==> src/rtl/mips_controller.sv <==
// Multicycle MIPS control FSM: fetches a 32-bit instruction a byte per cycle, then sequences LB/SB/R-type/BEQ/J.
// Optional ADDI support is compiled in with `define MIPS_CONTROLLER_ADDI_EN.
module mips_controller (
  input  logic       clk,
  input  logic       reset,
  input  logic [5:0] op,
  input  logic [5:0] funct,
  input  logic       zero,
  output logic       pcen,
  output logic       iord,
  output logic [3:0] irwrite,
  output logic       memread,
  output logic       memwrite,
  output logic       regdst,
  output logic       memtoreg,
  output logic       regwrite,
  output logic       alusrca,
  output logic [1:0] alusrcb,
  output logic [2:0] alucont,
  output logic [1:0] pcsource,
  output logic [3:0] state
);

  typedef enum logic [3:0] {
    FETCH1  = 4'd0,
    FETCH2  = 4'd1,
    FETCH3  = 4'd2,
    FETCH4  = 4'd3,
    DECODE  = 4'd4,
    MEMADR  = 4'd5,
    LBRD    = 4'd6,
    LBWR    = 4'd7,
    SBWR    = 4'd8,
    RTYPEEX = 4'd9,
    RTYPEWR = 4'd10,
    BEQEX   = 4'd11,
    JEX     = 4'd12,
    ADDIEX  = 4'd13,
    ADDIWR  = 4'd14,
    UNUSED  = 4'd15
  } stateT;

  localparam logic [5:0] OP_LB    = 6'b100000;
  localparam logic [5:0] OP_SB    = 6'b101000;
  localparam logic [5:0] OP_RTYPE = 6'b000000;
  localparam logic [5:0] OP_BEQ   = 6'b000100;
  localparam logic [5:0] OP_J     = 6'b000010;
  localparam logic [5:0] OP_ADDI  = 6'b001000;

  stateT state_q, state_d;

  logic       pcenRaw;
  logic [3:0] irwriteRaw;
  logic       memreadRaw;
  logic       memwriteRaw;
  logic       regwriteRaw;

  always_ff @(posedge clk) begin
    if (reset) state_q <= FETCH1;
    else       state_q <= state_d;
  end

  // Moore decode of the state register; only BEQEX looks at zero.
  always_comb begin
    state_d     = FETCH1;
    pcenRaw     = 1'b0;
    iord        = 1'b0;
    irwriteRaw  = 4'b0000;
    memreadRaw  = 1'b0;
    memwriteRaw = 1'b0;
    regdst      = 1'b0;
    memtoreg    = 1'b0;
    regwriteRaw = 1'b0;
    alusrca     = 1'b0;
    alusrcb     = 2'b00;
    alucont     = 3'b000;
    pcsource    = 2'b00;
    case (state_q)
      FETCH1, FETCH2, FETCH3, FETCH4: begin
        memreadRaw = 1'b1;
        irwriteRaw = 4'b0001 << state_q[1:0];
        alusrcb    = 2'b01;
        alucont    = 3'b010;
        pcenRaw    = 1'b1;
        state_d    = (state_q == FETCH4) ? DECODE : stateT'(state_q + 4'd1);
      end
      DECODE: begin
        alusrcb = 2'b11;
        alucont = 3'b010;
        case (op)
          OP_LB, OP_SB: state_d = MEMADR;
          OP_RTYPE:     state_d = RTYPEEX;
          OP_BEQ:       state_d = BEQEX;
          OP_J:         state_d = JEX;
`ifdef MIPS_CONTROLLER_ADDI_EN
          OP_ADDI:      state_d = ADDIEX;
`endif
          default:      state_d = FETCH1;
        endcase
      end
      MEMADR: begin
        alusrca = 1'b1;
        alusrcb = 2'b10;
        alucont = 3'b010;
        state_d = (op == OP_LB) ? LBRD : SBWR;
      end
      LBRD: begin
        memreadRaw = 1'b1;
        iord       = 1'b1;
        state_d    = LBWR;
      end
      LBWR: begin
        regwriteRaw = 1'b1;
        memtoreg    = 1'b1;
      end
      SBWR: begin
        memwriteRaw = 1'b1;
        iord        = 1'b1;
      end
      RTYPEEX: begin
        alusrca = 1'b1;
        case (funct)
          6'b100000: alucont = 3'b010;
          6'b100010: alucont = 3'b110;
          6'b100100: alucont = 3'b000;
          6'b100101: alucont = 3'b001;
          6'b101010: alucont = 3'b111;
          default:   alucont = 3'b010;
        endcase
        state_d = RTYPEWR;
      end
      RTYPEWR: begin
        regwriteRaw = 1'b1;
        regdst      = 1'b1;
      end
      BEQEX: begin
        alusrca  = 1'b1;
        alucont  = 3'b110;
        pcsource = 2'b01;
        pcenRaw  = zero;
      end
      JEX: begin
        pcsource = 2'b10;
        pcenRaw  = 1'b1;
      end
`ifdef MIPS_CONTROLLER_ADDI_EN
      ADDIEX: begin
        alusrca = 1'b1;
        alusrcb = 2'b10;
        alucont = 3'b010;
        state_d = ADDIWR;
      end
      ADDIWR: begin
        regwriteRaw = 1'b1;
      end
`endif
      default: state_d = FETCH1;
    endcase
  end

  // Write strobes are held off while reset is asserted so no mid-instruction side effect escapes.
  assign pcen     = pcenRaw & ~reset;
  assign irwrite  = irwriteRaw & {4{~reset}};
  assign memread  = memreadRaw & ~reset;
  assign memwrite = memwriteRaw & ~reset;
  assign regwrite = regwriteRaw & ~reset;
  assign state    = state_q;

endmodule

==> config.mk <==
export PLATFORM = ihp-sg13g2
export DESIGN_NAME = mips_controller
export DESIGN_NICKNAME = d
export VERILOG_FILES = /design/src/rtl/mips_controller.sv
export SDC_FILE = /design/constraint.sdc
export NUM_CORES = 1
export LEC_CHECK = 0
export ABC_AREA = 1
export BUFFER_PORTS_ARGS = -buffer_cell sg13g2_buf_2
export CAP_MARGIN = 30
export CORE_AREA = 22 22 85 88
export CTS_BUF_LIST = sg13g2_buf_4
export CTS_CLUSTER_SIZE = 6
export DETAILED_ROUTE_END_ITERATION = 10
export DIE_AREA = 0 0 107 110
export PLACE_DENSITY = 0.63
export SETUP_SLACK_MARGIN = 0.4
export SYNTH_ARGS = -nofsm -noshare
export SYNTH_HDL_FRONTEND = slang
export SYNTH_SLANG_ARGS = --single-unit
==> constraint.sdc <==
create_clock -name clk -period 0.98 [get_ports clk]
set_clock_uncertainty 0.2 [all_clocks]
set_input_delay 0.245 -clock clk [delete_from_list [all_inputs] [get_ports clk]]
set_output_delay 0.245 -clock clk [all_outputs]
set_load 0.1 [all_outputs]
## After elaboration in Yosys (flattened, before gate mapping)

Index checks and enable logic that the tools add are counted.

- Bits in registers: 4
- Bits of input ports: 15
- Output and inout port bits: 23
- Logic and storage cells: 56

- Add/sub/neg operators: 1
- Eq/ne operators: 20
- Shift operators: 1
- Muxes and demuxes: 17
- Bitwise gates (word level): 6
- Reductions and logical operators: 10

Operators by type and width:

| operator | number |
|---|---|
| 6-bit == test, second input constant | 6 |
| 4-bit == test, second input constant | 5 |
| 4-bit one-hot mux with 5 select lines | 1 |
| 4-bit by 3-bit == test with 1-bit output, second input constant | 4 |
| 4-bit one-hot mux with 4 select lines | 1 |
| 4-bit 2-to-1 mux | 3 |
| 3-bit one-hot mux with 4 select lines | 1 |
| 5-bit OR reduction | 2 |
| 3-bit one-hot mux with 3 select lines | 1 |
| 4-bit by 2-bit == test with 1-bit output, second input constant | 2 |
| 1-bit 2-to-1 mux | 7 |
| 6-bit by 2-bit == test with 1-bit output, second input constant | 1 |
| 6-bit by 3-bit == test with 1-bit output, second input constant | 1 |
| 6-bit zero test | 1 |
| 2-bit one-hot mux with 3 select lines | 1 |
| 2-bit OR reduction | 3 |
| 6-bit OR reduction | 1 |
| 4-bit by 1-bit adder with 4-bit output, second input constant | 1 |
| 1-bit bitwise AND | 4 |
| 4-bit bitwise AND | 1 |
| 4-bit by 1-bit == test with 1-bit output, second input constant | 1 |
| 4-bit zero test | 1 |
| 2-bit one-hot mux with 2 select lines | 1 |
| 4-bit OR reduction | 1 |
| other kinds (4) | 4 |

## Longest topological paths before layout

Gate-level depths: netlist of run 1.

- Word-level depth: 4
- Gate-level depth with buffers: 7
- Depth with buffers taken out: 7

## Worst setup path before layout of run 1

No wires, ideal clock.

- Path kind: flip-flop to output port
- Start point: reg state_q[2] (netlist: state[2])
- End point: out pcen
- Arrival time: 2.443 ns
- Data required time: 0.535 ns
- Setup slack: -1.908 ns
- Cell stages (with the launch flop): 5
- Path buffers: 0
- Path through: dfrbpq_1 > inv_2 > nor3_1 > a221oi_1 > nor2_1

- Word-level cells in the longest chain between the ends: 4
- Elaborated cells between the ends (all ways): 9
- Classes of those cells: 5 x eq/ne; 1 x mux; 1 x bitwise; 2 x reduce/logical

Ends and longest elaborated chain:

| what | line | text |
|---|---|---|
| start: declaration | 50 | `stateT state_q, state_d;` |
| start signal: assignment | 60 | `else state_q <= state_d;` |
| 4-bit by 2-bit == test with 1-bit output (tied with other cells) | 78 | `case (state_q)` |
| 5-bit OR reduction (no line) | - |  |
| 1-bit one-hot mux with 2 select lines (*) | 78 |  |
| 1-bit bitwise AND (*) | 162 | `assign pcen = pcenRaw & ~reset;` |
| end: declaration | 9 | `output logic pcen,` |

Every way passes the cells marked *; elsewhere a longest branch is shown, timed or not.

## Worst setup path after layout of run 1

- Start point: reg state_q[2] (netlist: state[2])
- End point: out irwrite[1]

- Word-level cells in the longest chain between the ends: 4
- Elaborated cells between the ends (all ways): 7
- Classes of those cells: 3 x eq/ne; 1 x mux; 1 x bitwise; 2 x reduce/logical

Ends and longest elaborated chain:

| what | line | text |
|---|---|---|
| 4-bit by 2-bit == test with 1-bit output (tied with other cells) | 78 |  |
| 4-bit OR reduction (*) | - |  |
| 4-bit 2-to-1 mux (*) | 78 |  |
| 4-bit bitwise AND (*) | 163 | `assign irwrite = irwriteRaw & {4{~reset}};` |
| end: declaration | 11 | `output logic [3:0] irwrite,` |

Marked as above.

==> Implementation_results.wiki, run 1 <==
{| class="wikitable"
! Metric !! Value
|-
| Tap Count || 0
|-
| Power Dens Cells || just under 300 nW/um^2
|-
| Number of pins with negative max-slew slack in the final report || 0
|-
| Core region area || 4040 sq um
|-
| Detailed-route vias per instance || around 5.5
|-
| Final total power || between 0.0009 and 0.001 W
|-
| Int Power || 0.000592 W
|-
| Cts bufs inserted || 3
|-
| Final Hold Fails || 0
|-
| TritonCTS clock tree || built
|-
| Setup slack of the critical path after layout || -0.479 ns
|-
| Clock network latency to the later pin of the worst-skew pair || about 0.16 ns
|-
| Utilization of the core after routing || 0.769
|-
| Clock period minus worst slack || about 1.5 ns
|-
| Capturing element type of the critical path || output port
|-
| Fillers || approximately 140
|-
| Number of antenna violations at the first check in global routing || 0
|-
| Hold/Removal Path Class || primary input to register
|-
| Reg power frac || 0.272
|-
| Clock-pin slew of the registers on the worst-case setup and hold paths || approximately 0.030 ns
|-
| Metal2 wire length || 2950 um
|-
| Count of port buffers added during placement || 37
|-
| Number of vias after detailed routing || between 1000 and 1500
|-
| Total Routing Usage GR || 0.0617
|-
| Number of detailed-routing iterations run before antenna repair || 4
|-
| Post-placement cell area || 2690 sq um
|-
| Number of global-route vias before repair || ~1100
|-
| Combinational group share of total power || 0.552
|-
| Placed cells || just under 200
|-
| Global route total overflow || 0
|-
| Clk pwr share || 0.176
|-
| Top cell types by occurrence after synthesis || sg13g2_nor2_1, sg13g2_nand2_1, sg13g2_inv_1
|-
| Design Area, Final || 3110 sq um
|-
| Final HPWL DP || 3660 um
|-
| Sequential fraction of the synthesis area || 0.187
|-
| Row count || 17
|-
| Highest Clock Rate || a little under 0.7 GHz
|-
| Most area-consuming cells after synthesis || sg13g2_dfrbpq_1, sg13g2_nor2_1, sg13g2_nand2_1, sg13g2_nor2b_1, sg13g2_inv_1
|-
| Sinks on Clock Net || 4
|-
| Final hold slack || about 0.26 ns
|-
| Setup-violating endpoint count in the final report || 27
|-
| Die Width || ~110 um
|-
| Synth Area per Inst || around 10 sq um
|-
| Wire length reported by the detailed router || 6140 um
|-
| Yosys cell types || 21
|-
| Top layer reached by signal wires || Metal5
|-
| Warnings from Yosys || 1
|-
| Number of flip-flops under the largest register name || 4
|-
| Ys flop type || sg13g2_dfrbpq_1
|-
| Largest net degree at the start of global routing || 7
|-
| Crit path launch type || register
|-
| CP Class || register to output port
|-
| Share of final-layout standard cells stronger than drive strength 1 || 0.550
|-
| Top fanout value on the critical path || 4
|-
| Routed WL per cell || around 28 um
|-
| Number of non-filler instances in the completed layout || 222
|-
| Net Sw Power || approximately 0.00032 W
|-
| Max rail drop VDD || approximately 7.7 mV
|-
| Library cell occupying the most area in the post-synthesis netlist || sg13g2_dfrbpq_1
|-
| Length of routed Metal3 wiring || approximately 2600 um
|-
| Final routed DRC violation total || 0
|-
| Clock Tree Root || sg13g2_buf_4
|-
| Clock buffer depth || 2
|-
| Static Leakage || approximately 110 nW
|-
| Metal4 routed wirelength || 546 um
|-
| Area growth from synthesis to final layout || 196%
|-
| Failing checks || setup timing
|-
| Worst slew pin tran || ~0.22 ns
|-
| RSZ-0062 raised after global routing || true
|-
| Detailed router's first-iteration violation count || between 100 and 150
|-
| Most numerous cell in the Yosys netlist || sg13g2_nor2_1
|-
| Run status || complete, but fails checks
|-
| Initial cell density of the core || 0.260
|-
| Routability congestion estimate from global placement || 0.536
|-
| Count of antenna-violating nets left after detailed routing || 0
|-
| Number of diodes || 0
|-
| Period utilization || 1.49
|-
| Wire length of the first global-routing pass || 7740 um
|-
| H-tree levels || 1
|-
| Number of instances in the synthesized netlist || 105
|-
| Number of synthesized register bits || 4
|-
| Pins over their fanout limit || 0
|-
| Post-synth top area share || 0.187
|-
| Post-synthesis cell area || 1050 sq um
|-
| # nets final || ~240
|-
| Switching share of total power || 0.353
|-
| Die boundary height || roughly 110 um
|-
| Data required time at the worst endpoint || 0.53 ns
|-
| Number of I/O pins || 38
|-
| Worst EP arrival || a little over 1 ns
|-
| Die footprint || 11800 sq um
|-
| Hold buffers post-CTS || 0
|-
| Worst slew margin relative to its limit || 0.912
|-
| Maximum Capacitance Violations || 0
|}
==> path summary, 6_finish.rpt <==
kind                        from             endpoint  slack, ns  cells past startpoint
min                        reset  state[2]$_SDFF_PP0_       0.26                      4
min reg2reg  state[0]$_SDFF_PP0_  state[0]$_SDFF_PP0_       0.38                      5
max          state[2]$_SDFF_PP0_           irwrite[1]      -0.48                      8
max reg2reg  state[1]$_SDFF_PP0_  state[2]$_SDFF_PP0_      -0.38                     11
==> timing repair <==
item / 4_1_cts / 5_1_grt
resized for setup: 28 / 14
pin swaps: 13 / 16
setup endpoints to repair: 27 / 27
setup buffers: 11 / 12
hold endpoints to repair: 0 / 0
==> cell type report <==
| type | instances | area (sq um) | share of cell area |
|---|---|---|---|
| clock buffer | 3 | 43.5 | 0.0140 |
| inverter | 17 | 129 | 0.0415 |
| multi-input combinational | 83 | 858 | 0.276 |
| sequential | 4 | 203 | 0.0654 |
| tie | 4 | 29.0 | 0.00935 |
| timing repair buffer | 111 | 1840 | 0.593 |
==> cells by family (layout without fill, tap and decap cells) <==
kind of cell	after synthesis	count (layout)	synth area share
buf+inv	17	131	0.112
other cells	1	4	0.00692
simple gates	70	70	0.559
flops	4	4	0.187
compound gates	13	13	0.135
==> power by group through the flow <==
stage               clock network (W)  registers [W]  logic (W)
floorplan                           0       0.000281   0.000149
global placement                    0       0.000249   0.000395
detailed placement                  0       0.000249   0.000402
CTS                          0.000157       0.000247   0.000448
global route                 0.000176       0.000249   0.000522
finish                       0.000161       0.000249   0.000504
==> cells in the final DEF (no fill, tap or decap) <==
cell	netlist	layout
sg13g2_a22oi_1	1	1
sg13g2_nor2b_1	7	6
sg13g2_a21oi_1	4	2
sg13g2_o21ai_1	4	4
sg13g2_nor3_2	0	3
sg13g2_tiehi	1	4
sg13g2_a21oi_2	3	5
sg13g2_nor3_1	6	3
sg13g2_inv_4	1	3
sg13g2_nand2_2	5	12
sg13g2_a221oi_1	1	1
sg13g2_nor2_2	5	21
sg13g2_buf_2	0	30
sg13g2_nor2b_2	1	2
sg13g2_dfrbpq_2	0	4
sg13g2_buf_1	0	49
sg13g2_nand3_1	4	4
sg13g2_inv_8	1	1
sg13g2_inv_1	11	9
sg13g2_and2_1	1	1
sg13g2_buf_4	0	5
sg13g2_nand2b_2	0	2
sg13g2_buf_8	0	8
sg13g2_nand2_1	15	8
sg13g2_inv_2	4	4
sg13g2_nor2_1	24	8
sg13g2_buf_16	0	22
==> routing by layer <==
layer / GRT usage / up-vias
Metal1: - / 561
Metal2: 0.171 / 582
Metal3: 0.0854 / 81
Metal4: 0 / 2
Metal5: 0 / -
==> critical path: stages (launching register included) <==
cell             delay (ns)
sg13g2_dfrbpq_2        0.20
sg13g2_inv_4           0.03
sg13g2_buf_1           0.09
sg13g2_nand2_2         0.08
sg13g2_inv_2           0.05
sg13g2_nand2b_2        0.09
sg13g2_buf_8           0.10
sg13g2_nor2_2          0.10
sg13g2_buf_16          0.12
==> per-stage QoR <==
step	TNS (ns)	worst slack [ns]
CTS	-7.81	-0.410
global placement	-4.33	-0.296
global route	-10.86	-0.520
floorplan	-11.77	-0.994
detailed placement	-4.73	-0.342
finish	-9.78	-0.479
Note: power is estimated with default switching activity, not from simulation.
==> run 2: changes to the inputs <==
--- a/config.mk
+++ b/config.mk
@@ -14,6 +14,7 @@
 export DETAILED_ROUTE_END_ITERATION = 10
 export DIE_AREA = 0 0 107 110
 export PLACE_DENSITY = 0.63
+export REMOVE_ABC_BUFFERS = 1
 export SETUP_SLACK_MARGIN = 0.4
 export SYNTH_ARGS = -nofsm -noshare
 export SYNTH_HDL_FRONTEND = slang
==> run 2 against run 1 <==
Net effect:
- the run still ends with setup timing unresolved
- clock power barely moved
- count of clock-buffer cells in the layout stayed put
- core utilization up 0.36 points
- final cell count fell by 2.3%
- sequential share of layout area barely moved
- combinational power shrank 4%
- critical path depth fell by 1
- register-to-register slack better by 0.10 ns
- power decreased by 2.5%
- wire length decreased by 6.1%
- critical endpoint is now iord
==> Implementation_results.wiki, run 2 (same netlist as run 1, synthesis figures left out) <==
{| class="wikitable"
! Metric !! Value
|-
| Power Dens Cells || 286 nW/um^2
|-
| Placed cells || just under 200
|-
| Worst EP arrival || 1.01 ns
|-
| Metal3 track demand over resource in global routing || 0.0818
|-
| Start point of the worst min-delay path || op[2]
|-
| Final HPWL DP || roughly 3700 um
|-
| # nets final || roughly 230
|-
| Clock network latency to the later pin of the worst-skew pair || between 0.15 and 0.2 ns
|-
| Highest-count cells in the layout ignoring fill and taps || sg13g2_buf_1, sg13g2_buf_2, sg13g2_buf_16
|-
| Origin of the worst setup path || state[1]$_SDFF_PP0_
|-
| Final Hold Fails || 0
|-
| Hold buffers post-CTS || 0
|-
| Metal4 track demand over resource in global routing || 0
|-
| Metal4 routed wirelength || 289 um
|-
| Number of antenna violations at the first check in global routing || 0
|-
| Max rail drop VDD || 7.55 mV
|-
| Row count || 17
|-
| Slack of the worst reg-to-reg path || -0.28 ns
|-
| Crit-path leading delay family || buffers and inverters
|-
| Share of final-layout standard cells stronger than drive strength 1 || 0.548
|-
| Routability congestion estimate from global placement || approximately 0.5
|-
| RSZ-0062 raised after global routing || true
|-
| Pins over their fanout limit || 0
|-
| Global route total overflow || 0
|-
| Worst slew pin tran || between 0.15 and 0.2 ns
|-
| CP Class || register to output port
|-
| Metal2 wire length || about 3200 um
|-
| Number of diodes || 0
|-
| Number of global-route vias before repair || between 1000 and 1500
|-
| H-tree levels || 1
|-
| Number of flip-flops under the largest register name || 4
|-
| GR Layer Usage Metal2 || 0.160
|-
| TritonCTS clock tree || built
|-
| Area growth from synthesis to final layout || 198%
|-
| Die boundary height || 110 um
|-
| Data required time at the worst endpoint || 0.53 ns
|-
| Total Routing Usage GR || 0.0582
|-
| Largest stage delay on the critical path || approximately 0.22 ns
|-
| Initial cell density of the core || 0.260
|-
| Number of non-filler instances in the completed layout || between 200 and 250
|-
| Worst slew margin relative to its limit || 0.925
|-
| Number of detailed-routing iterations run before antenna repair || 4
|-
| Leading cell type in the layout, fill and taps excluded || sg13g2_buf_1
|-
| Top fanout value on the critical path || 4
|-
| Detailed-route vias per instance || between 5 and 6
|-
| Failing checks || setup timing
|-
| Clock period minus worst slack || 1.45 ns
|-
| Run status || complete, but fails checks
|-
| Clock Tree Root || sg13g2_buf_4
|-
| Highest Clock Rate || between 0.6 and 0.7 GHz
|-
| Count of port buffers added during placement || 37
|-
| Setup-violating endpoint count in the final report || 27
|-
| Final routed DRC violation total || 0
|-
| Detailed router's first-iteration violation count || 77
|-
| Wire length of the first global-routing pass || ~7300 um
|-
| Length of routed Metal3 wiring || roughly 2300 um
|-
| Crit path launch type || register
|-
| Die Width || about 110 um
|-
| Die footprint || between 10000 and 15000 sq um
|-
| Largest net degree at the start of global routing || 6
|-
| Capturing element type of the critical path || output port
|-
| Cts bufs inserted || 3
|-
| Setup slack of the critical path after layout || -0.474 ns
|-
| RR Startpoint || state[1]$_SDFF_PP0_
|-
| Static Leakage || about 110 nW
|-
| Sinks on Clock Net || 4
|-
| Routed WL per cell || 26.6 um
|-
| Hold/Removal Path Class || primary input to register
|-
| Clock-pin slew of the registers on the worst-case setup and hold paths || roughly 0.030 ns
|-
| Post-placement setup slack || -0.369 ns
|-
| Wire length reported by the detailed router || 5770 um
|-
| Core region area || ~4000 sq um
|-
| Gr busiest metal || Metal2
|-
| Tap Count || 0
|-
| Number of pins with negative max-slew slack in the final report || 0
|-
| Count of antenna-violating nets left after detailed routing || 0
|-
| Crit path buffers/inverters || 4
|-
| Number of I/O pins || 38
|-
| Critical path, cell by cell || buf_1 -> nand2_2 -> nor2_2 -> inv_2 -> o21ai_1 -> buf_2 -> buf_16
|-
| Period utilization || 1.48
|-
| Clock buffer depth || 2
|-
| Number of vias after detailed routing || approximately 1100
|-
| Maximum Capacitance Violations || 0
|-
| Cell with the largest stage delay on the worst path || sg13g2_dfrbpq_2
|}
[run 2: cell count changes in the layout (fill, tap and decap cells not counted), sizes merged]
cell / before / now
buf: 114 / 109
[run 2: repair_timing]
| action | in CTS | in global routing |
|---|---|---|
| setup endpoints to repair | 27 | 27 |
| setup buffers | 7 | 9 |
| gates resized for setup | 42 | 27 |
| pin swaps | 5 | 8 |
[run 2: per-stage QoR]
step	instance area (sq um)	power (W)	util	TNS, ns	hold WS [ns]
global placement	2580	0.000606	0.638	-5.67	0.274
global route	3120	0.000923	0.772	-10.11	0.260
detailed placement	2580	0.000615	0.638	-6.13	0.291
finish	3120	0.000892	0.772	-8.89	0.260
CTS	2870	0.000826	0.710	-8.00	0.242
floorplan	1070	0.000419	-	-20.49	0.164
[run 2: final cells by class]
| class | instances | area (sq um) |
|---|---|---|
| Inverter | 17 | 129 |
| Fill cell | 139 | 920 |
| Sequential cell | 4 | 203 |
| Tie cell | 4 | 29.0 |
| Timing Repair Buffer | 106 | 1880 |
| Multi-Input combinational cell | 83 | 835 |
| Clock buffer | 3 | 43.5 |
[run 2: metal layers]
metal / vias to the layer above / share of wire
Metal5: - / 0
Metal3: 57 / 0.40
Metal4: 0 / 0.050
Metal1: 555 / -
Metal2: 520 / 0.55
[run 2: worst min-delay path, cell delays in order]
cell	delay, ns
sg13g2_buf_2	0.07
sg13g2_buf_1	0.07
sg13g2_nand3_1	0.04
sg13g2_nand2_1	0.06
sg13g2_nor2b_2	0.07
sg13g2_nor2_2	0.04
[run 2: power by group]
part | switching (W) | total (W) | internal (W)
logic | 0.000250 | 0.000486 | 0.000236
registers | 0.0000113 | 0.000247 | 0.000236
clock network | 0.0000468 | 0.000158 | 0.000111
[run 2: final timing paths]
check | to | cells past startpoint
max | iord | 7
min | state[1]$_SDFF_PP0_ | 6
max reg2reg | state[3]$_SDFF_PP0_ | 10
min reg2reg | state[0]$_SDFF_PP0_ | 4
